The PDK used here is IHP SG13G2 with a modified .lib file: the timing, capacitance and power values were changed, while the .lef, .gds and wire RC files are unchanged. All results below are for the modified .lib, and differ from what the original PDK gives.

==> config.mk <==
export PLATFORM = ihp-sg13g2
export DESIGN_NAME = divider_fx_iter
export DESIGN_NICKNAME = d
export VERILOG_FILES = /design/src/rtl/divider_fx_iter_pkg.sv /design/src/rtl/divider_fx_iter_step.sv /design/src/rtl/divider_fx_iter.sv
export SDC_FILE = /design/constraint.sdc
export NUM_CORES = 1
export LEC_CHECK = 0
export ABC_AREA = 1
export BUFFER_PORTS_ARGS = -buffer_cell sg13g2_buf_2
export CAP_MARGIN = 20
export CORE_MARGIN = 17
export CORE_UTILIZATION = 40
export CTS_CLUSTER_DIAMETER = 60
export DETAILED_ROUTE_END_ITERATION = 8
export LIB_FILES = /design/modified/sg13g2_stdcell_typ_1p20V_25C.lib
export MAX_ROUTING_LAYER = Metal4
export PLACE_DENSITY = 0.59
export SYNTH_ARGS = -nofsm -noshare
export SYNTH_HDL_FRONTEND = slang
export SYNTH_HIERARCHICAL = 1
export SYNTH_SLANG_ARGS = --single-unit
==> constraint.sdc <==
create_clock -name clk -period 3.7 [get_ports clk]
set_input_delay 0.74 -clock clk [delete_from_list [all_inputs] [get_ports clk]]
set_output_delay 0.74 -clock clk [all_outputs]
set_load 0.01 [all_outputs]
==> src/rtl/divider_fx_iter_pkg.sv <==
// Shared types and helpers for the iterative fixed-point divider.
package div_pkg;

    typedef enum logic [1:0] {
        DIV_IDLE = 2'd0,
        DIV_CALC = 2'd1,
        DIV_DONE = 2'd2
    } div_state_t;

    // Width of a down-counter that must hold the value qw itself.
    function automatic int cnt_w(input int qw);
        if (qw < 2) begin
            return 1;
        end
        return $clog2(qw + 1);
    endfunction

endpackage

==> src/rtl/divider_fx_iter_step.sv <==
// One restoring-division step: shift the next dividend bit into the partial
// remainder and subtract the divisor when it fits.
module div_step #(
    parameter int WIDTH = 24
) (
    input  logic [WIDTH:0]   p,
    input  logic             din,
    input  logic [WIDTH-1:0] b,
    output logic [WIDTH:0]   p_next,
    output logic             q_bit
);

    logic [WIDTH+1:0] t;
    logic [WIDTH:0]   diff;

    // Trial subtraction. When t >= b the true difference is below b, so
    // computing it modulo 2^(WIDTH+1) loses nothing.
    always_comb begin
        t      = {p, din};
        q_bit  = (t >= {2'b00, b});
        diff   = t[WIDTH:0] - {1'b0, b};
        p_next = q_bit ? diff : t[WIDTH:0];
    end

endmodule

==> src/rtl/divider_fx_iter.sv <==
// Iterative fixed-point divider: a/b -> WIDTH integer + FRAC_BITS fraction
// quotient bits, one bit per clock, with valid/ready handshake on both sides.
module divider_fx_iter
    import div_pkg::*;
#(
    parameter  int WIDTH     = 24,
    parameter  int FRAC_BITS = 24,
    localparam int QW        = WIDTH + FRAC_BITS,
    localparam int FW        = (FRAC_BITS > 0) ? FRAC_BITS : 1
) (
    input  logic             clk,
    input  logic             arst,
    input  logic             flush,
    input  logic             in_valid,
    output logic             in_ready,
    input  logic [WIDTH-1:0] a,
    input  logic [WIDTH-1:0] b,
    output logic             out_valid,
    input  logic             out_ready,
    output logic [WIDTH-1:0] q,
    output logic [FW-1:0]    f,
    output logic [WIDTH-1:0] rem,
    output logic             sticky,
    output logic             div_by_zero
);

    localparam int CNT_W = cnt_w(QW);

    div_state_t       state_q, state_d;
    logic [CNT_W-1:0] cnt_q, cnt_d;
    logic [WIDTH-1:0] a_sh_q, a_sh_d;   // dividend, consumed MSB first
    logic [WIDTH-1:0] b_q, b_d;
    logic [WIDTH:0]   p_q, p_d;         // partial remainder
    logic [QW-1:0]    quot_q, quot_d;   // quotient shift register
    logic [QW-1:0]    res_quot_q, res_quot_d;
    logic [WIDTH-1:0] rem_q, rem_d;
    logic             sticky_q, sticky_d;
    logic             dbz_q, dbz_d;

    logic [WIDTH:0]   step_p;
    logic             step_bit;
    logic [QW-1:0]    quot_step;
    logic             accept;

    div_step #(.WIDTH(WIDTH)) u_step (
        .p      (p_q),
        .din    (a_sh_q[WIDTH-1]),
        .b      (b_q),
        .p_next (step_p),
        .q_bit  (step_bit)
    );

    // Handshake: ready when idle, or when the held result is being retired.
    always_comb begin
        in_ready  = (state_q == DIV_IDLE) || ((state_q == DIV_DONE) && out_ready);
        out_valid = (state_q == DIV_DONE);
        accept    = in_valid && in_ready && !flush;
        quot_step = QW'({quot_q, step_bit});
    end

    // Next-state logic: FSM, datapath and result registers.
    always_comb begin
        state_d    = state_q;
        cnt_d      = cnt_q;
        a_sh_d     = a_sh_q;
        b_d        = b_q;
        p_d        = p_q;
        quot_d     = quot_q;
        res_quot_d = res_quot_q;
        rem_d      = rem_q;
        sticky_d   = sticky_q;
        dbz_d      = dbz_q;

        case (state_q)
            DIV_CALC: begin
                // Once the dividend is exhausted, zeros shift in for the fraction.
                a_sh_d = WIDTH'({a_sh_q, 1'b0});
                p_d    = step_p;
                quot_d = quot_step;
                cnt_d  = cnt_q - 1'b1;
                if (cnt_q == CNT_W'(1)) begin
                    state_d    = DIV_DONE;
                    res_quot_d = quot_step;
                    rem_d      = step_p[WIDTH-1:0];
                    sticky_d   = |step_p;
                    dbz_d      = 1'b0;
                end
            end
            DIV_DONE: begin
                if (out_ready && !in_valid) begin
                    state_d = DIV_IDLE;
                end
            end
            default: ;
        endcase

        // A new operation may start from IDLE or while retiring a result.
        if (accept) begin
            a_sh_d = a;
            b_d    = b;
            p_d    = '0;
            quot_d = '0;
            if (b == '0) begin
                state_d    = DIV_DONE;
                res_quot_d = {QW{1'b1}} << FRAC_BITS;
                rem_d      = '0;
                sticky_d   = 1'b0;
                dbz_d      = 1'b1;
            end else begin
                state_d = DIV_CALC;
                cnt_d   = CNT_W'(QW);
            end
        end

        // Abort overrides everything; the in-flight operation is dropped.
        if (flush) begin
            state_d = DIV_IDLE;
        end
    end

    // State and result registers with asynchronous reset.
    always_ff @(posedge clk or posedge arst) begin
        if (arst) begin
            state_q    <= DIV_IDLE;
            cnt_q      <= '0;
            a_sh_q     <= '0;
            b_q        <= '0;
            p_q        <= '0;
            quot_q     <= '0;
            res_quot_q <= '0;
            rem_q      <= '0;
            sticky_q   <= 1'b0;
            dbz_q      <= 1'b0;
        end else begin
            state_q    <= state_d;
            cnt_q      <= cnt_d;
            a_sh_q     <= a_sh_d;
            b_q        <= b_d;
            p_q        <= p_d;
            quot_q     <= quot_d;
            res_quot_q <= res_quot_d;
            rem_q      <= rem_d;
            sticky_q   <= sticky_d;
            dbz_q      <= dbz_d;
        end
    end

    // Split the registered quotient into integer and fraction fields.
    generate
        if (FRAC_BITS > 0) begin : g_frac
            assign q = res_quot_q[QW-1:FRAC_BITS];
            assign f = res_quot_q[FRAC_BITS-1:0];
        end else begin : g_int
            assign q = res_quot_q;
            assign f = '0;
        end
    endgenerate

    assign rem         = rem_q;
    assign sticky      = sticky_q;
    assign div_by_zero = dbz_q;

endmodule

==> ihp-sg13g2_excerpts/config.mk <==
# From ihp-sg13g2/config.mk (excerpt)
# The design's config.mk overrides what is set with ?=.
export DONT_USE_CELLS += \
sg13g2_lgcp_1 \
sg13g2_sighold \
sg13g2_slgcp_1 \
sg13g2_dfrbp_2
export CORE_MARGIN ?= 17.5
export PLACE_DENSITY ?= 0.65
export MIN_ROUTING_LAYER    ?= Metal2
export MAX_ROUTING_LAYER    ?= Metal5
==> ihp-sg13g2_excerpts/tech.lef <==
# From ihp-sg13g2/lef/sg13g2_tech.lef (excerpt)
LAYER Metal2
  TYPE ROUTING ;
  DIRECTION VERTICAL ;
  PITCH 0.48 ;
  WIDTH 0.20 ;
END Metal2
LAYER Metal3
  TYPE ROUTING ;
  DIRECTION HORIZONTAL ;
  PITCH 0.42 ;
  WIDTH 0.20 ;
END Metal3
LAYER Metal4
  TYPE ROUTING ;
  DIRECTION VERTICAL ;
  PITCH 0.48 ;
  WIDTH 0.20 ;
END Metal4
LAYER Metal5
  TYPE ROUTING ;
  DIRECTION HORIZONTAL ;
  PITCH 0.42 ;
  WIDTH 0.20 ;
END Metal5
# From ihp-sg13g2/lef/sg13g2_stdcell.lef (excerpt)
SITE CoreSite
  CLASS CORE ;
  SIZE 0.48 BY 3.78 ;
END CoreSite
==> ihp-sg13g2_excerpts/setRC.tcl <==
# From ihp-sg13g2/setRC.tcl (excerpt)
# kohm/um and pF/um, for estimates until the routed wires are extracted.
set_layer_rc -layer Metal2 -resistance 2.53519E-03 -capacitance 1.69121E-04
set_layer_rc -layer Metal3 -resistance 1.54329E-03 -capacitance 1.82832E-04
set_layer_rc -layer Metal4 -resistance 6.31424E-04 -capacitance 1.66454E-04
set_layer_rc -layer Metal5 -resistance 6.84051E-04 -capacitance 8.57431E-05
set_wire_rc -signal -resistance 2.07259E-03 -capacitance 1.73072E-04
set_wire_rc -clock -resistance 2.48603E-03 -capacitance 1.44812E-04
==> ihp-sg13g2_excerpts/modified/cells.lib <==
/* modified .lib: these are not the original PDK's values */
/* Excerpt of the modified library that the flow read. It holds, for a selection of cell families,
   the type with the most instances after synthesis of run 1. Some cells of the worst setup path
   after layout of run 1 are included. Some of that path's arcs have their delay table, with only
   the index points near the path's slews and loads. The other tables are samples, cut to their
   first index points. Everything else is left out. */
/* /design/modified/sg13g2_stdcell_typ_1p20V_25C.lib (modified) */
library (sg13g2_stdcell_typ_1p20V_25C) {
  delay_model : table_lookup;
  capacitive_load_unit (1,pf);
  leakage_power_unit : "1pW";
  time_unit : "1ns";
  voltage_unit : "1V";
  nom_voltage : 1.2;
  power_lut_template (POWER_7x7ds1) {
    variable_1 : input_transition_time;
    variable_2 : total_output_net_capacitance;
  }
  lu_table_template (TIMING_DELAY_7x7ds1) {
    variable_1 : input_net_transition;
    variable_2 : total_output_net_capacitance;
  }
  power_lut_template (passive_POWER_7x1ds1) {
    variable_1 : input_transition_time;
  }
  cell (sg13g2_a21oi_1) {
    area : 9.072;
    cell_leakage_power : 84.713;
    pin (Y) {
      direction : "output";
      function : "!((A1*A2)+B1)";
      timing () {
        related_pin : "A1";
        timing_sense : negative_unate;
        timing_type : combinational;
        cell_rise (TIMING_DELAY_7x7ds1) {
          index_1 ("0.0186, 0.0966, 0.174");
          index_2 ("0.001, 0.0234");
          values ( \
            "0.0455029, 0.173342", \
            "0.0704684, 0.204827", \
            "0.0841345, 0.231298" \
          );
        }
      }
    }
    pin (A1) {
      direction : "input";
      capacitance : 0.00328517;
    }
    pin (A2) {
      direction : "input";
      capacitance : 0.00332394;
    }
    pin (B1) {
      direction : "input";
      capacitance : 0.00313734;
    }
  }
  cell (sg13g2_and2_1) {
    area : 9.072;
    cell_leakage_power : 101.831;
    pin (X) {
      direction : "output";
      function : "(A*B)";
    }
    pin (A) {
      direction : "input";
      capacitance : 0.00183064;
    }
    pin (B) {
      direction : "input";
      capacitance : 0.00182601;
    }
  }
  cell (sg13g2_and4_1) {
    area : 14.5152;
    pin (X) {
      direction : "output";
      function : "(A*B*C*D)";
      timing () {
        related_pin : "C";
        timing_sense : positive_unate;
        timing_type : combinational;
        cell_rise (TIMING_DELAY_7x7ds1) {
          index_1 ("0.0186, 0.0966, 0.174");
          index_2 ("0.001, 0.0234, 0.039");
          values ( \
            "0.0691953, 0.111635, 0.134646", \
            "0.0836323, 0.126219, 0.149393", \
            "0.0946361, 0.137809, 0.161045" \
          );
        }
      }
    }
    pin (A) {
      direction : "input";
      capacitance : 0.00170623;
    }
    pin (B) {
      direction : "input";
      capacitance : 0.00179697;
    }
    pin (C) {
      direction : "input";
      capacitance : 0.00179366;
    }
    pin (D) {
      direction : "input";
      capacitance : 0.00179939;
    }
  }
  cell (sg13g2_buf_1) {
    area : 7.2576;
    pin (X) {
      direction : "output";
      function : "A";
      timing () {
        related_pin : "A";
        timing_sense : positive_unate;
        timing_type : combinational;
        cell_rise (TIMING_DELAY_7x7ds1) {
          index_1 ("0.0186, 0.0966, 0.174");
          index_2 ("0.001, 0.0234, 0.039, 0.0648");
          values ( \
            "0.0467188, 0.108396, 0.149358, 0.21697", \
            "0.0779958, 0.140274, 0.181302, 0.248809", \
            "0.0975607, 0.160532, 0.201482, 0.269102" \
          );
        }
      }
    }
    pin (A) {
      direction : "input";
      capacitance : 0.00230866;
    }
  }
  cell (sg13g2_buf_2) {
    area : 9.072;
    cell_leakage_power : 114.373;
    pin (X) {
      direction : "output";
      function : "A";
    }
    pin (A) {
      direction : "input";
      capacitance : 0.00267165;
    }
  }
  cell (sg13g2_dfrbpq_1) {
    area : 48.9888;
    cell_leakage_power : 234.837;
    pin (Q) {
      direction : "output";
      function : "IQ";
      timing () {
        related_pin : "CLK";
        timing_sense : non_unate;
        timing_type : rising_edge;
        cell_rise (TIMING_DELAY_7x7ds1) {
          index_1 ("0.0186, 0.0966");
          index_2 ("0.001, 0.0234");
          values ( \
            "0.112545, 0.15952", \
            "0.139596, 0.186985" \
          );
        }
      }
    }
    pin (CLK) {
      direction : "input";
      capacitance : 0.00254811;
      internal_power () {
        rise_power (passive_POWER_7x1ds1) {
          index_1 ("0.0186, 0.0966, 0.174");
          values ( \
            "0.00784323, 0.00756895, 0.0075877" \
          );
        }
      }
    }
    pin (D) {
      direction : "input";
      capacitance : 0.00130605;
    }
    pin (RESET_B) {
      direction : "input";
      capacitance : 0.00467973;
    }
    ff (IQ,IQN) {
      clear : "RESET_B'";
      clocked_on : "CLK";
      next_state : "D";
    }
  }
  cell (sg13g2_inv_1) {
    area : 5.4432;
    cell_leakage_power : 31.5016;
    pin (Y) {
      direction : "output";
      function : "!(A)";
      timing () {
        related_pin : "A";
        timing_sense : negative_unate;
        timing_type : combinational;
        cell_rise (TIMING_DELAY_7x7ds1) {
          index_1 ("0.0186, 0.0966, 0.174");
          index_2 ("0.001, 0.0234");
          values ( \
            "0.0176856, 0.0730113", \
            "0.0342567, 0.109546", \
            "0.042535, 0.138486" \
          );
        }
      }
    }
    pin (A) {
      direction : "input";
      capacitance : 0.00235131;
    }
  }
  cell (sg13g2_mux2_1) {
    area : 18.144;
    cell_leakage_power : 105.926;
    pin (X) {
      direction : "output";
      function : "(!S*A0)+(S*A1)";
      timing () {
        related_pin : "A0";
        timing_sense : positive_unate;
        timing_type : combinational;
        cell_rise (TIMING_DELAY_7x7ds1) {
          index_1 ("0.0186, 0.0966, 0.174");
          index_2 ("0.001, 0.0234");
          values ( \
            "0.0419918, 0.0795274", \
            "0.0608677, 0.0985802", \
            "0.0737127, 0.1119" \
          );
        }
      }
    }
    pin (A0) {
      direction : "input";
      capacitance : 0.00300299;
    }
    pin (A1) {
      direction : "input";
      capacitance : 0.00311538;
    }
    pin (S) {
      direction : "input";
      capacitance : 0.00545433;
    }
  }
  cell (sg13g2_nand2_1) {
    area : 7.2576;
    cell_leakage_power : 40.6228;
    pin (Y) {
      direction : "output";
      function : "!(A*B)";
      timing () {
        related_pin : "B";
        timing_sense : negative_unate;
        timing_type : combinational;
        cell_fall (TIMING_DELAY_7x7ds1) {
          index_1 ("0.0186, 0.0966");
          index_2 ("0.001, 0.0234, 0.039");
          values ( \
            "0.0319054, 0.116639, 0.174592", \
            "0.0543219, 0.150205, 0.20887" \
          );
        }
      }
      internal_power () {
        related_pin : "B";
        rise_power (POWER_7x7ds1) {
          index_1 ("0.0186, 0.0966");
          index_2 ("0.001, 0.0234");
          values ( \
            "0.00214833, 0.00231082", \
            "0.00198032, 0.00216089" \
          );
        }
      }
    }
    pin (A) {
      direction : "input";
      capacitance : 0.00268391;
    }
    pin (B) {
      direction : "input";
      capacitance : 0.00276965;
    }
  }
  cell (sg13g2_nor2_1) {
    area : 7.2576;
    cell_leakage_power : 68.8265;
    pin (Y) {
      direction : "output";
      function : "!(A+B)";
      timing () {
        related_pin : "A";
        timing_sense : negative_unate;
        timing_type : combinational;
        cell_rise (TIMING_DELAY_7x7ds1) {
          index_1 ("0.0186, 0.0966, 0.174");
          index_2 ("0.001, 0.0234, 0.039");
          values ( \
            "0.0406895, 0.167729, 0.254815", \
            "0.0636423, 0.197919, 0.285297", \
            "0.076114, 0.22426, 0.312753" \
          );
        }
      }
    }
    pin (A) {
      direction : "input";
      capacitance : 0.00288865;
    }
    pin (B) {
      direction : "input";
      capacitance : 0.00277311;
    }
  }
  cell (sg13g2_o21ai_1) {
    area : 9.072;
    cell_leakage_power : 67.1192;
    pin (Y) {
      direction : "output";
      function : "!((A1+A2)*B1)";
      timing () {
        related_pin : "A1";
        timing_sense : negative_unate;
        timing_type : combinational;
        cell_fall (TIMING_DELAY_7x7ds1) {
          index_1 ("0.0966, 0.174, 0.3294");
          index_2 ("0.001, 0.0234");
          values ( \
            "0.0490522, 0.118292", \
            "0.0602236, 0.13822", \
            "0.0746849, 0.170548" \
          );
        }
      }
      internal_power () {
        related_pin : "B1";
        rise_power (POWER_7x7ds1) {
          index_1 ("0.0186, 0.0966, 0.174");
          index_2 ("0.001, 0.0234");
          values ( \
            "0.00126008, 0.0016422", \
            "0.00114597, 0.00146658", \
            "0.00125629, 0.00135895" \
          );
        }
      }
    }
    pin (A1) {
      direction : "input";
      capacitance : 0.00262981;
    }
    pin (A2) {
      direction : "input";
      capacitance : 0.00260567;
    }
    pin (B1) {
      direction : "input";
      capacitance : 0.00250351;
    }
  }
  cell (sg13g2_or2_1) {
    area : 9.072;
    cell_leakage_power : 49.4048;
    pin (X) {
      direction : "output";
      function : "(A+B)";
    }
    pin (A) {
      direction : "input";
      capacitance : 0.00246875;
    }
    pin (B) {
      direction : "input";
      capacitance : 0.00229712;
    }
  }
  cell (sg13g2_or3_1) {
    area : 12.7008;
    pin (X) {
      direction : "output";
      function : "(A+B+C)";
      timing () {
        related_pin : "C";
        timing_sense : positive_unate;
        timing_type : combinational;
        cell_rise (TIMING_DELAY_7x7ds1) {
          index_1 ("0.0186, 0.0966");
          index_2 ("0.001, 0.0234");
          values ( \
            "0.0310197, 0.0673871", \
            "0.050956, 0.0878174" \
          );
        }
      }
    }
    pin (A) {
      direction : "input";
      capacitance : 0.00259423;
    }
    pin (B) {
      direction : "input";
      capacitance : 0.00252763;
    }
    pin (C) {
      direction : "input";
      capacitance : 0.00240308;
    }
  }
  cell (sg13g2_xnor2_1) {
    area : 14.5152;
    cell_leakage_power : 89.5928;
    pin (Y) {
      direction : "output";
      function : "!(A^B)";
      timing () {
        related_pin : "A";
        timing_sense : non_unate;
        timing_type : combinational;
        cell_rise (TIMING_DELAY_7x7ds1) {
          index_1 ("0.0186, 0.0966");
          index_2 ("0.001, 0.0234");
          values ( \
            "0.0342695, 0.117441", \
            "0.0516208, 0.137707" \
          );
        }
      }
    }
    pin (A) {
      direction : "input";
      capacitance : 0.00489096;
    }
    pin (B) {
      direction : "input";
      capacitance : 0.00442683;
    }
  }
}
The following results are with the modified .lib, not the original.
# Yosys cells after proc, flatten, opt, wreduce, memory -nomap -nowiden
# Cells that the tools add are included.
# classes
n_addsub	2
multipliers	0
div	0
magnitude_cmp	1
n_eq_ne	5
shifts	0
n_mux	32
n_bitwise	0
reduce_logical	13
# op_table
cell	n
two-way mux 48 bit	4
two-way mux 24 bit	6
two-way mux 47 bit	2
two-way mux 25 bit	3
greater-or-equal comparator 26 x 24 -> 1 bit	1
OR reduction 25 bit	1
subtractor 25 x 24 -> 25 bit	1
logical NOT 24 bit	1
two-way mux 6 bit	3
two-way mux 2 bit	5
two-way mux 1 bit	8
equality test 6 x 1 -> 1 bit (second input constant)	1
subtractor 6 x 1 -> 6 bit (second input constant)	1
logical AND 1 bit	4
!= test 4 x 2 -> 1 bit (second input constant)	1
!= test 4 bit (second input constant)	1
case mux 2 bit (2 select lines)	1
nonzero test 4 bit	1
AND reduction 3 bit	1
equality test 2 x 1 -> 1 bit (second input constant)	1
equality test 2 bit (second input constant)	1
logical NOT 1 bit	2
logical NOT 2 bit	1
nonzero test 2 bit	1
logical OR 1 bit	1
# totals
regBits	202
latchBits	0
ramBits	0
mem_bits_ro	0
inputBits	53
out_inout_bits	76
mem_count	0

# Logic depth before layout (Yosys ltp)
# Gate-level depths: netlist of run 1.
# depth
ltp_word	7
ltp_mapped	27

# Modules after synthesis
# Netlist of run 1, hierarchy kept.
# by_module_without_submodules
mod	instances	cells_each	area_each_um2	seq_area_each_um2
divider_fx_iter	1	904	15923.2	9895.7
div_step	1	277	2456.7	0.0

# Worst setup path after synthesis of run 1
# Ideal clock, no wire load.
# synth_timing
kind	input to output
from	in out_ready
to	out in_ready
arrival_time_ns	0.893
slack_ns	2.067
stages	2
path_buffers	0
cell_sequence	o21ai_1 inv_1
# synth_via
elab_chain_cells	2
# synth_rtl
item	line_no	text
start: declaration	divider_fx_iter.sv:19	input logic out_ready,
logical AND 1 bit	divider_fx_iter.sv:55	in_ready = (state_q == DIV_IDLE) || ((state_q == DIV_DONE) && out_ready);
logical OR 1 bit	divider_fx_iter.sv:55	
end: declaration	divider_fx_iter.sv:15	output logic in_ready,
# Every way passes these cells.

# Worst setup path in the final report of run 1
# layout_timing
from	reg b_q[1]
to	reg sticky_q (netlist: sticky)
# layout_via
elab_chain_cells	7
elab_cells_between_ends	8
cone_classes	add/sub: 1; order compare: 1; mux: 5; reduce/logical: 1
# layout_rtl
item	line_no	text
start: declaration	divider_fx_iter.sv:32	logic [WIDTH-1:0] b_q, b_d;
start signal: assignment	divider_fx_iter.sv:127	b_q <= '0;
start signal: assignment	divider_fx_iter.sv:138	b_q <= b_d;
subtractor 25 x 24 -> 25 bit or greater-or-equal comparator 26 x 24 -> 1 bit (tied branches)	divider_fx_iter_step.sv:21, divider_fx_iter_step.sv:20	
two-way mux 25 bit (*)	divider_fx_iter_step.sv:22	p_next = q_bit ? diff : t[WIDTH:0];
named net step_p[9]	divider_fx_iter.sv:40	logic [WIDTH:0] step_p;
OR reduction 25 bit (*)	divider_fx_iter.sv:85	sticky_d = |step_p;
two-way mux 1 bit (*)	divider_fx_iter.sv:81	if (cnt_q == CNT_W'(1)) begin
two-way mux 1 bit (*)	divider_fx_iter.sv:74	case (state_q)
two-way mux 1 bit	divider_fx_iter.sv:103	if (b == '0) begin
two-way mux 1 bit (*)	divider_fx_iter.sv:98	if (accept) begin
named net sticky_d	divider_fx_iter.sv:37	logic sticky_q, sticky_d;
end signal: assignment	divider_fx_iter.sv:143	sticky_q <= sticky_d;
end: declaration	divider_fx_iter.sv:37	
# Mark *: on every way through the listed nets, which the timed path passes. The rest lies on a longest branch.
# A chain may end at the register's enable or synchronous reset.

# Use of the excerpt's cells after synthesis of run 1
# synth_cells_by_type
cell	n	area_um2
nand2_1	296	2148.2
dfrbpq_1	202	9895.7
o21ai_1	123	1115.9
inv_1	117	636.9
a21oi_1	105	952.6
nor2_1	88	638.7
and2_1	49	444.5
xnor2_1	26	377.4
buf_2	26	235.9
mux2_1	20	362.9
buf_1	10	72.6
or2_1	6	54.4
or3_1	3	38.1
and4_1	1	14.5
types not in the excerpt (16)	109	1391.6
all cells	1181	18379.8

# Slew, load and delay along the final worst setup path of run 1
# Loads are pin plus wire capacitance. Wire resistance can move a delay away from a plain table lookup.
# layout_launch
kind	register to register
launch_clock_arrival_ns	0.2706
# layout_path_arcs
cell	arc	edges	input_wire_delay_ns	input_slew_ns	output_load_pF	arc_delay_ns
dfrbpq_1	CLK -> Q	rise -> rise	0.0000	0.0228	0.0127	0.1385
nand2b_1	A_N -> Y	rise -> rise	0.0001	0.0435	0.0075	0.0745
o21ai_1	B1 -> Y	rise -> fall	0.0001	0.0417	0.0111	0.0548
and2_1	A -> X	fall -> fall	0.0001	0.0543	0.0088	0.0466
o21ai_1	A2 -> Y	fall -> rise	0.0001	0.0190	0.0102	0.0828
and3_1	A -> X	rise -> rise	0.0002	0.0883	0.0082	0.0727
or3_1	C -> X	rise -> rise	0.0001	0.0260	0.0064	0.0417
and2_1	A -> X	rise -> rise	0.0000	0.0210	0.0090	0.0468
o21ai_1	A2 -> Y	rise -> fall	0.0001	0.0247	0.0060	0.0419
and3_1	A -> X	fall -> fall	0.0000	0.0376	0.0029	0.0376
o21ai_1	A2 -> Y	fall -> rise	0.0000	0.0117	0.0126	0.0917
o21ai_1	A2 -> Y	rise -> fall	0.0002	0.1029	0.0063	0.0597
(+4 left out)	--	--	--	--	--	--
or2_1	B -> X	rise -> rise	0.0001	0.0230	0.0075	0.0402
and3_1	A -> X	rise -> rise	0.0001	0.0219	0.0310	0.0956
buf_1	A -> X	rise -> rise	0.0002	0.0695	0.0276	0.1401
buf_1	A -> X	rise -> rise	0.0001	0.1115	0.0213	0.1381
buf_1	A -> X	rise -> rise	0.0003	0.0890	0.0208	0.1298
buf_1	A -> X	rise -> rise	0.0002	0.0869	0.0300	0.1534
o21ai_1	A1 -> Y	rise -> fall	0.0004	0.1207	0.0113	0.0857
nor2_1	A -> Y	fall -> rise	0.0000	0.0607	0.0025	0.0619
and2_1	A -> X	rise -> rise	0.0000	0.0454	0.0058	0.0469
and4_1	C -> X	rise -> rise	0.0001	0.0187	0.0032	0.0733
nand2_1	B -> Y	rise -> fall	0.0000	0.0206	0.0026	0.0386
and3_1	A -> X	fall -> fall	0.0000	0.0254	0.0019	0.0335
# layout_path_end
arrival_time_ns	2.2886
required_ns	3.8926
slack_ns	1.6040

The following results are with the modified .lib, not the original.
==> results by stage, run 1 <==
Setup path:
- By startpoint and endpoint, the worst setup path is classified as register to register.
- The total stage count of the critical path is 27.
- The largest individual stage delay along the critical path comes from the cell buf_1.
- The data arrival at the endpoint of the critical path is around 2300 ps.
- On the worst path, the slowest cell contributes a delay of about 150 ps.
- The startpoint identified for the worst register-to-register timing path is b_q[1]$_DFFE_PP0P_.
- The worst register-to-register path has a depth of 27.
- The buffering stage count on the worst path with inverters included is 4.
- At the worst endpoint, the required time is 3890 ps.
- In this run the register-to-register setup slack is approximately 1600 ps.
- The top cell family by delay on the critical path is simple AND/OR/NAND/NOR gates.
- The worst setup path is captured at a register.
- Counting stages on the worst path, the most repeated cell is o21ai_1.
- Of all nets on the critical path, the largest fanout is 8.
- The destination of the worst register-to-register timing path is sticky$_DFF_PP0_.
- STA classifies the critical path startpoint as a register.

Clock network:
- The insertion delay of the later-clocked pin in the worst-skew pair is 270 ps.
- The worst-case clock buffer depth is 3.
- In this run the clock root is driven by a buf_8.
- The clock buffer count from CTS is 39.
- The post-cts sizing count is 0.
- The cts-stage hold buffer count is 0.
- The clock tree synthesis step divided the H-tree into 3 levels.
- The CTS sink count is just over 200.
- The count of buffers added by post-CTS timing repair for setup is 0.
- The clock tree from TritonCTS is done.
- After clock tree synthesis, the clock-pin slew on the worst setup and hold paths is roughly 20 ps.

Logic synthesis:
- During synthesis, Yosys emitted a total of 4 warnings.
- The most instantiated flip-flop cell in the synthesis netlist is dfrbpq_1.
- The share of the synthesized area in the top cell type is 53.84%.
- The cell type with the highest aggregate area in the netlist is dfrbpq_1.
- Counting every instance in the synthesized netlist gives ~1,200.
- Yosys attributes the largest share of cell area to dfrbpq_1 (54%), nand2_1 (12%), o21ai_1 (6.1%), a21oi_1 (5.2%), nor2_1 (3.5%).
- The synthesized area divided by synthesized cell count is about 16 sq um.
- The count of distinct cell types in the synthesized netlist is 30.
- The fraction of the yosys area taken by sequential cells is about 54%.
- The net count of the mapped netlist is around 1,200.
- Counting flops and latches in the post-synthesis netlist gives 202.
- The combined area of all synthesized cells is between 15,000 and 20,000 sq um.

Worst hold path:
- Along the worst hold path, the cell count comes to 1.
- The path with the worst hold slack has its endpoint at b_q[4]$_DFFE_PP0P_.
- The startpoint identified for the worst hold timing path is b_q[4]$_DFFE_PP0P_.
- The class of the tightest hold or removal check is register to register.

Timing:
- The maximum frequency from static timing analysis is approximately 0.48 GHz.
- The share of the clock period used by the worst path after layout is between 50% and 60%.
- The worst slew margin relative to its limit is 85.05%.
- Setup violations remaining at the end of the flow were counted as 0.
- Setup repair after global routing left no endpoint under its margin.
- The shortest period the worst path allows is 2096 ps.
- The hold slack is a little over 200 ps.
- The setup clock skew after layout is approximately 9.0 ps.
- For the pin with the worst max-slew slack, the measured transition is approximately 370 ps.
- The max-slew violation count is 0.
- The number of endpoints with negative hold slack in the final report is 0.
- The number of max-fanout violations in the final report came to 0.
- In the final timing run, aggregate negative setup slack is 0 ps.

Power:
- The worst-case IR drop observed on VDD is 9.496 mV.
- The design draws roughly 5.5 mW.
- In this run the power density over the cells is between 200 and 300 nW/um^2.
- The static leakage is 785.8 nW.

Placement:
- The number of placed instances with taps included is around 1,400.
- The weighted congestion at the end of routability-driven global placement is between 0.6 and 0.7.
- After detailed placement, the total cell area comes to a little under 20,000 sq um.
- Buffers placed on the I/O ports in this run total 128.
- The HPWL after detailed placement is 26.75 mm.

Floorplanning:
- The die outline height is 248.4 microns.
- The initial utilization of the core area, before any placement, comes to just over 40%.
- The floorplan row count is 56.
- The number of I/O pins is around 130.
- The die width is between 200 and 250 microns.
- The design received a total of 0 well taps at floorplan.
- The area of the core is about 45,000 sq um.
- The die area is around 62,000 sq um.

Status:
- The flow ran to the end, and the final reports show no timing, DRC or antenna violations.

Drt:
- The routed layout has about 8,000 vias.
- The remaining design rule violation count is 0.
- In the final routing, the length of wire on Metal2 measures around 18 mm.
- Before antenna repair, the detailed router went through 4 iterations.
- The Metal4 routed wirelength is 175 microns.
- The post-detailed-routing wire length is between 30 and 40 mm.
- The routed wirelength normalized by instance count is 24.61 microns.
- In this run the top signal layer used is Metal4.
- The number of DRC violations after detailed-routing iteration 0 is around 340.
- In the detailed route, the total length drawn on Metal3 is approximately 16 mm.
- The number of vias per cell is 5.694.
- The count of nets left with antenna violations once routing finished came out at 0.

Layout:
- The finished layout holds about 1,400 standard cells, fillers aside.
- The area growth from synthesis to layout is 16.04%.
- The final layout net count is between 1,000 and 1,500.
- The fraction of layout cells with a size suffix above 1 is approximately an eighth.
- The repair_antennas step left the layout with diodes totalling 0.
- The finished cells cover 21,330 sq um.

GRT:
- Entering global routing, the biggest net connects 9 pins.
- Summed over all layers, the global routing overflow is 0.
- The wire length of the first global-routing pass is between 50 and 60 mm.
- The global-route usage over all layers is around a tenth.
- The initial antenna violation count is 0.
- The via count of the first global-routing pass was between 8,000 and 9,000.

Job:
- The number of max-capacitance violations reported is 0.
final cells by class:
cell class / count / area [sq um]
Fill cell: 2709 / 23990
Multi-Input combinational cell: 796 / 6960
Sequential cell: 202 / 9896
Clock inverter: 8 / 72.58
Clock buffer: 46 / 1782
Timing Repair Buffer: 236 / 1945
Inverter: 121 / 673.1
worst max-delay path by stage:
stage,from,endpoint
2_1_floorplan,arst,a_sh_q[0]$_DFFE_PP0P_
3_3_place_gp,out_ready,p_q[1]$_DFFE_PP0P_
3_5_place_dp,a_sh_q[23]$_DFFE_PP0P_,sticky$_DFF_PP0_
4_1_cts,b_q[1]$_DFFE_PP0P_,sticky$_DFF_PP0_
5_1_grt,b_q[1]$_DFFE_PP0P_,sticky$_DFF_PP0_
6_report,b_q[1]$_DFFE_PP0P_,sticky$_DFF_PP0_
power breakdown:
| part | switching (mW) | internal [mW] | total, mW |
|---|---|---|---|
| Clock | 0.712 | 1.05 | 1.76 |
| Sequential | 0.147 | 2.38 | 2.53 |
| Combinational | 0.789 | 0.459 | 1.25 |
| Total | 1.65 | 3.89 | 5.54 |
cell usage after synthesis (2+ instances only):
library cell,instances
mux2_1,20
buf_1,10
inv_1,117
nor2_1,88
dfrbpq_1,202
xnor2_1,26
and3_1,15
nand2b_1,18
xor2_1,4
or3_1,3
and2_1,49
inv_2,2
a21oi_1,105
buf_8,8
or2_1,6
buf_2,26
buf_4,15
nor2b_1,9
inv_4,2
nand3_1,27
o21ai_1,123
nand2_1,296
buf_16,3
layout by cell type, fill, tap and decap left out, drive strengths merged, types with 2 or more instances in the layout:
cell,synthesis,final
nor3,2,2
nand2b,18,18
or3,3,3
xor2,4,4
nor2,89,89
a21oi,105,105
dfrbpq,202,202
or2,6,6
o21ai,123,123
nand2,296,296
buf,62,282
nor2b,9,9
inv,121,129
xnor2,26,26
nand3,27,27
and2,49,49
and3,15,15
mux2,20,20
registers in the layout (all words and copies together), names as in the netlist:
signal	flops
res_quot_q	48
sticky	1
rem	24
cnt_q	6
a_sh_q	24
b_q	24
state_q	2
div_by_zero	1
quot_q	47
p_q	25
worst register-to-register path, delay by kind of cell, from the launching register on:
kind	cells	stage delay, ps
flops	1	140
buf+inv	4	560
simple gates	16	850
compound gates	7	460
routing by layer:
metal	vias to the layer above	GRT usage (%)
Metal5	-	-
Metal4	0	0
Metal3	39	12.64
Metal2	3633	18.09
Metal1	4351	-
stage by stage:
| step | utilization [%] | setup WS (ps) |
|---|---|---|
| after floorplan | - | 220.6 |
| after global placement | 42.97 | 1616 |
| after detailed placement | 42.97 | 1605 |
| after CTS | 47.07 | 1593 |
| after global routing | 47.07 | 1340 |
| final | 47.07 | 1604 |
kinds of logic after synthesis:
logic type,share of synthesized area [%]
AOI/OAI and AO/OA,11.46
xor gates and xnor gates,2.369
buffers and inverters,8.292
DFF,53.84
muxes,1.974
and+or+nand+nor,22.06
No activity file was read; power rests on OpenSTA's default activity.
==> inputs of run 2 (changes only) <==
--- a/config.mk
+++ b/config.mk
@@ -14,7 +14,7 @@
 export DETAILED_ROUTE_END_ITERATION = 8
 export LIB_FILES = /design/modified/sg13g2_stdcell_typ_1p20V_25C.lib
 export MAX_ROUTING_LAYER = Metal4
-export PLACE_DENSITY = 0.59
+export PLACE_DENSITY = 0.57
 export SYNTH_ARGS = -nofsm -noshare
 export SYNTH_HDL_FRONTEND = slang
 export SYNTH_HIERARCHICAL = 1
==> constraint.sdc (replaced) <==
create_clock -name clk -period 2.2 [get_ports clk]
set_input_delay 0.44 -clock clk [delete_from_list [all_inputs] [get_ports clk]]
set_output_delay 0.44 -clock clk [all_outputs]
set_load 0.01 [all_outputs]
The following results are with the modified .lib, not the original.
==> run 2 against run 1 <==
Compared with the run above:
- sequential share of layout area decreased by 0.27 points
- critical path depth unchanged
- first-iteration DRC count decreased by 12%
- cell area up 0.58%
- flip-flop and latch count unchanged
- clock skew is essentially flat
- via count rose by 0.52%
- cell count grew 0.71%
- register-to-register slack lost 1300 ps
- sequential power up 68%
- global-route usage is 0.15 points lower
- clock-buffer cell count grew 4
- critical path type unchanged
- largest power group unchanged
==> results by stage, run 2 (same netlist as run 1, synthesis figures left out) <==
Clock network:
- TritonCTS built the clock tree.
- Counting the buffers created by CTS gives 39.
- The clock passes through at most 3 buffers.
- In this run, post-CTS hold repair placed 0 buffers.
- The clock reaches the later pin of the worst-skew pair after 280 ps.
- The clock tree synthesis step divided the H-tree into 3 levels.
- The count of buffers added by post-CTS timing repair for setup is 0.
- The post-cts sizing count is 0.
- The tree is rooted in a buf_8.
- Clock-pin slew was measured on the worst setup and hold paths at approximately 20 ps.
- The CTS sink count is between 200 and 250.

Timing:
- Clock skew on the completed layout was measured at a little under 9 ps.
- The transition time of the tightest slew-check pin is ~350 ps.
- The maximum frequency from static timing analysis is 0.5413 GHz.
- Setup violations remaining at the end of the flow were counted as 0.
- The max-slew violation count is 0.
- Setup repair after global routing left no endpoint under its margin.
- The number of endpoints with negative hold slack in the final report came to 0.
- Measured against its own limit, the worst slew margin works out to 85.90%.
- The final worst slack is between 300 and 400 ps.
- Adding up every negative setup slack in the final design gives 0 ps.
- The shortest period the worst path allows is ~1800 ps.
- The hold slack is around 200 ps.
- The number of max-fanout violations in the final report is 0.
- The share of the clock period used by the worst path after layout is ~84%.

Layout:
- From synthesis to final layout, the design area changed by 16.71%.
- The antenna diode instance count is 0.
- The final layout net count is between 1,000 and 1,500.
- The fraction of layout cells with a size suffix above 1 is a little over an eighth.
- After filler insertion, the fill cell instance count of the layout stands at roughly 2,700.
- Leaving out fill and tap cells, the most frequent cells in the layout are nand2_1 (296), dfrbpq_1 (202), buf_2 (139).
- The multi-input combinational cells in the finished layout cover a total of about 7000 sq um.
- The sequential cells in the finished layout cover a total of ~9900 sq um.
- Once layout is done, the placed cells without fillers occupy between 20,000 and 25,000 sq um.
- Ranked by flip-flop count, first place goes to res_quot_q.
- The largest registers in the layout are res_quot_q (48), quot_q (47), p_q (25).
- The register with the most flip-flops in the layout has 48 of them.
- The library cell used most frequently in the layout, excluding fill and tap cells, is nand2_1.

Worst hold path:
- The hold-critical path endpoint is b_q[5]$_DFFE_PP0P_.
- Counting instances, the worst hold path has a depth of 1.
- In this run the most critical hold path is launched from b_q[5]$_DFFE_PP0P_.
- The tightest min-delay check is of the register to register type.

GRT:
- The via count of the first global-routing pass is about 8,600.
- The total overflow left after global routing is 0.
- The initial antenna violation count was 0.
- The global-route usage over all layers is a little over 10%.
- The pin count of the biggest net entering global routing is 9.
- The first global-routing pass estimated 54.92 mm of wire.

Drt:
- After detailed routing, the number of vias per cell comes to between 5 and 6.
- The routed layout has just over 8,000 vias.
- The antenna violation net count after detailed routing is 0.
- Wires add up to between 30 and 40 mm.
- After detailed routing, the average wire length per cell comes to around 24 microns.
- After detailed routing, the number of remaining DRC violations is 0.
- The first-pass detailed-route iteration total is 7.
- The number of DRC violations after detailed-routing iteration 0 is around 300.

Floorplanning:
- The die width is around 250 microns.
- The die is 248.4 microns tall.
- The floorplan step defined a core boundary enclosing about 45,000 sq um.
- The die area is roughly 62,000 sq um.
- The number of I/O pins is between 100 and 150.
- Once the floorplan was initialized, standard cells occupied between 40% and 50% of the core.
- The floorplan row count is between 50 and 60.
- The design received a total of 0 well taps at floorplan.

Placement:
- The HPWL after detailed placement is between 20 and 30 mm.
- The worst setup slack before clock tree synthesis is about 350 ps.
- The cell area reported after detailed placement is ~20,000 sq um.
- The count of input and output buffers is 128.
- The weighted congestion at the end of routability-driven global placement is approximately 0.6.

Job:
- The number of max-capacitance violations reported is 0.

Setup path:
- In this run the worst path has a maximum fanout of 8.
- The path depth of the worst reg2reg path is 27.
- The slowest cell on the critical path is dfrbpq_1.
- The sort of element at the end of the critical path is a register.
- The data arrival at the endpoint of the critical path is roughly 2000 ps.
- The critical path is of the register to register type.
- Data on the critical path is required at its endpoint by roughly 2400 ps.
- The register-to-register setup slack is about 350 ps.
- The peak per-stage delay on the critical path is between 100 and 150 ps.
- The type of element launching the critical path is a register.
- The destination of the worst register-to-register timing path is sticky$_DFF_PP0_.
- The startpoint identified for the worst register-to-register timing path is a_sh_q[23]$_DFFE_PP0P_.

Power:
- The power per cell area is 434.6 nW/um^2.
- The maximum resistive drop on vdd is 21.87 mV.
- The overall power is 9.323 mW.
- The static leakage is about 780 nW.

Status:
- The flow ran to the end, and the final reports show no timing, DRC or antenna violations.
==> run 2: critical path, delay by kind of cell (launching register included) <==
family / cells / cell delay, ps
AO/OA/AOI/OAI: 7 / 420
buffers and inverters: 3 / 280
flip-flops: 1 / 130
AND/OR/NAND/NOR: 17 / 920
==> run 2: cell type report <==
cell class / count / area share (%)
Timing Repair Buffer: 248 / 9.600
Multi-Input combinational cell: 796 / 32.45
Sequential cell: 202 / 46.13
Inverter: 121 / 3.146
Clock inverter: 2 / 0.06766
Clock buffer: 50 / 8.610
==> run 2: metal layers <==
| layer | vias to the layer above | track usage, % | wire length (microns) |
|---|---|---|---|
| Metal5 | - | - | 0 |
| Metal4 | 0 | 0 | 226 |
| Metal3 | 44 | 12.37 | 15990 |
| Metal2 | 3642 | 17.93 | 18160 |
| Metal1 | 4379 | - | - |
==> run 2: stage by stage <==
stage	util [%]	instances
2_1_floorplan	-	1181
3_3_place_gp	43.23	1367
3_5_place_dp	43.23	1367
4_1_cts	47.34	1419
5_1_grt	47.34	1419
6_report	47.34	1419
==> run 2: how the worst max path moves through the flow <==
stage | cells past startpoint | startpoint | slack, ps | end
global placement | 27 | a_sh_q[23]$_DFFE_PP0P_ | 380 | sticky$_DFF_PP0_
global route | 27 | a_sh_q[23]$_DFFE_PP0P_ | 110 | sticky$_DFF_PP0_
detailed placement | 27 | a_sh_q[23]$_DFFE_PP0P_ | 350 | sticky$_DFF_PP0_
CTS | 27 | a_sh_q[23]$_DFFE_PP0P_ | 340 | sticky$_DFF_PP0_
floorplan | 1 | arst | 300 | a_sh_q[0]$_DFFE_PP0P_
finish | 27 | a_sh_q[23]$_DFFE_PP0P_ | 350 | sticky$_DFF_PP0_
==> run 2: report_power, final <==
part / switching, mW / total [mW] / internal (mW)
registers: 0.244 / 4.25 / 4.00
logic: 1.30 / 2.09 / 0.786
clock network: 1.19 / 2.99 / 1.80
total: 2.73 / 9.32 / 6.59
==> inputs of run 3 (changes only) <==
==> constraint.sdc (replaced) <==
create_clock -name clk -period 1.9 [get_ports clk]
set_input_delay 0.38 -clock clk [delete_from_list [all_inputs] [get_ports clk]]
set_output_delay 0.38 -clock clk [all_outputs]
set_load 0.01 [all_outputs]
The following results are with the modified .lib, not the original.
==> run 3 against run 2 <==
Compared with the run above:
- wire length is 3.2% higher
- first-iteration DRC count is 0.66% lower
- sequential power is 16% higher
- clock skew is 1.5 ps lower
- clock power is 14% higher
- highest routed layer unchanged
==> results by stage, run 3 (same netlist as run 1, synthesis figures left out) <==
Status:
- The flow ran to the end, and the final reports show no timing, DRC or antenna violations.

Setup path:
- The path depth of the worst reg2reg path is 27.
- The startpoint of the worst register-to-register path is a_sh_q[23]$_DFFE_PP0P_.
- The data required time at the worst endpoint is roughly 2100 ps.
- The worst register-to-register path ends at sticky$_DFF_PP0_.
- The type of element launching the critical path is a register.
- The sort of element at the end of the critical path is a register.
- The data arrival at the endpoint of the critical path is 1930 ps.
- The register-to-register setup slack is between 150 and 200 ps.
- The top fanout value on the critical path is 8.
- The category of the critical setup timing path is register to register.

Worst hold path:
- The source of the worst hold timing path is b_q[21]$_DFFE_PP0P_.
- The class of the tightest hold or removal check is register to register.
- The number of stages on the worst hold path is 1.
- The hold-critical path endpoint is b_q[21]$_DFFE_PP0P_.

Drt:
- The remaining design rule violation count is 0.
- Detailed routing placed a total of about 16 mm of wire on Metal3.
- For this run, the detailed router's first-pass iteration total came to 4.
- The number of vias per cell is ~5.7.
- After the first detailed-routing iteration, the DRC count stood at 300.
- The routed wirelength normalized by instance count is between 20 and 25 microns.
- The overall via count from detail_route is approximately 8,000.
- Summed over all layers, the routed wires come to 35.48 mm.
- In this run the top signal layer used is Metal4.
- The antenna violation net count after detailed routing is 0.
- For this block, wires on Metal2 add up to roughly 19 mm.
- The routed design uses around 250 microns of Metal4 wire.

Layout:
- The multi-input combinational cells in the finished layout cover a total of slightly below 7000 sq um.
- The sequential cells in the finished layout cover a total of 9898 sq um.
- The post-route cell area is 21,560 sq um.
- The largest registers in the layout are res_quot_q (48), quot_q (47), p_q (25).
- The number of antenna diodes in the final layout is 0.
- In the layout the commonest cells are nand2_1 (296), dfrbpq_1 (201), buf_2 (141).
- The count of filler cells inserted in the layout is 2,765.
- Relative to the synthesized area, the layout overhead comes to 17.30%.
- The leading cell type in the layout, fill and taps excluded is nand2_1.
- The fraction of layout cells with a size suffix above 1 is between 10 and 15%.
- The register with the most flip-flops in the layout has between 40 and 50 of them.
- The register with the highest flop count is res_quot_q.
- The final layout net count is around 1,500.

GRT:
- The first global-routing pass estimated around 56 mm of wire.
- The global-route usage over all layers is a little over a tenth.
- The total overflow left after global routing is 0.
- Entering global routing, the biggest net connects 9 pins.
- The initial antenna violation count was 0.
- The via count of the first global-routing pass is 8,690.

Power:
- The static leakage is around 770 nW.
- In this run the power density over the cells is around 510 nW/um^2.
- Summing internal, switching and leakage power gives ~11 mW.
- IR analysis of the VDD net gives a maximum drop of 20.07 mV.

Timing:
- The transition time of the tightest slew-check pin is roughly 350 ps.
- The max-slew violation count is 0.
- The setup clock skew after layout is ~7.5 ps.
- The share of the clock period used by the worst path after layout is between 90% and 100%.
- For the finished layout, the period the worst path requires is ~1700 ps.
- The number of endpoints with negative hold slack in the final report was 0.
- Adding up every negative setup slack in the final design gives 0 ps.
- The number of max-fanout violations in the final report is 0.
- The maximum frequency from static timing analysis is about 0.57 GHz.
- The worst pin sits at a relative slew slack of between 80 and 90%.
- Setup violations remaining at the end of the flow were counted as 0.

Floorplanning:
- The floorplan has 56 rows.
- The core region is between 40,000 and 50,000 sq um.
- Once the floorplan was initialized, standard cells occupied 40.56% of the core.
- The floorplan step set the die width to 248.4 microns.
- Measured along the y axis, the die boundary spans about 250 microns.
- During tapcell insertion the tool placed 0 well taps.
- approximately 130 I/O pins were placed.
- The die area is between 60,000 and 70,000 sq um.

Job:
- Across the run, the number of max-cap violations was 0.

Clock network:
- The insertion delay of the later-clocked pin in the worst-skew pair is 270 ps.
- The clock transition at the registers of the reported paths is ~20 ps.
- The root buffer cell chosen for the clock tree is buf_8.
- The total number of H-tree levels is 3.
- The worst-case clock buffer depth is 3.
- The number of clock buffers added by TritonCTS is 38.
- The CTS sink count is around 200.
- TritonCTS built the clock tree.

Placement:
- Routability-driven placement finished with a final weighted congestion of ~0.6.
- The cell area reported after detailed placement is 19,640 sq um.
- The HPWL after detailed placement is 27.40 mm.
- The count of input and output buffers is roughly 130.
-- run 3: worst max path at each step --
stage,from,endpoint,slack (ps)
CTS,a_sh_q[23]$_DFFE_PP0P_,sticky$_DFF_PP0_,90
detailed placement,a_sh_q[23]$_DFFE_PP0P_,sticky$_DFF_PP0_,110
finish,a_sh_q[23]$_DFFE_PP0P_,sticky$_DFF_PP0_,160
floorplan,arst,a_sh_q[0]$_DFFE_PP0P_,60
global placement,a_sh_q[23]$_DFFE_PP0P_,sticky$_DFF_PP0_,150
global route,a_sh_q[23]$_DFFE_PP0P_,sticky$_DFF_PP0_,-10
-- run 3: worst max-delay path: stages, from the launching register on --
cell and delay [ps]:
dfrbpq_1 140, inv_1 30, and2_1 40, o21ai_1 90, and2_1 60, o21ai_1 40, and3_1 50, or3_1 70
and2_1 40, o21ai_1 70, and3_1 60, o21ai_1 50, o21ai_1 80, and3_1 70, o21ai_1 30, and2_1 40
or2_1 60, or2_1 50, and3_2 70, buf_8 80, buf_4 80, nand2_1 30, o21ai_1 60, nor2_1 70
and2_1 50, and4_1 70, nand2_1 40, and3_1 30
-- run 3: power by group --
group / total, mW / switching (mW) / internal, mW
logic: 2.59 / 1.60 / 0.993
clock network: 3.41 / 1.35 / 2.05
registers: 4.92 / 0.285 / 4.64
-- run 3: final cells by class --
| class | instances | share of cell area (%) |
|---|---|---|
| Multi-Input combinational cell | 796 | 32.30 |
| Clock inverter | 4 | 0.1515 |
| Inverter | 121 | 3.131 |
| Sequential cell | 202 | 45.91 |
| Clock buffer | 48 | 8.382 |
| Timing Repair Buffer | 261 | 10.12 |
-- run 3: timing repair --
action	4_1_cts	5_1_grt
resized for setup	0	8
hold buffers	0	0
setup buffers	0	7
endpoints found under the setup margin	0	4
-- run 3: metal layers --
layer,GRT usage (%),vias to the layer above
Metal3,12.74,44
Metal5,-,-
Metal1,-,4392
Metal2,18.43,3669
Metal4,0,0
-- run 3: through the flow --
| step | cells | hold WS, ps | utilization, % | worst slack [ps] |
|---|---|---|---|---|
| finish | 1432 | 201.7 | 47.57 | 159.3 |
| global route | 1432 | 212.6 | 47.57 | -11.21 |
| CTS | 1425 | 204.7 | 47.41 | 89.80 |
| detailed placement | 1373 | 200.2 | 43.35 | 110.4 |
| global placement | 1373 | 198.1 | 43.35 | 148.5 |
| floorplan | 1181 | 189.1 | - | 55.98 |
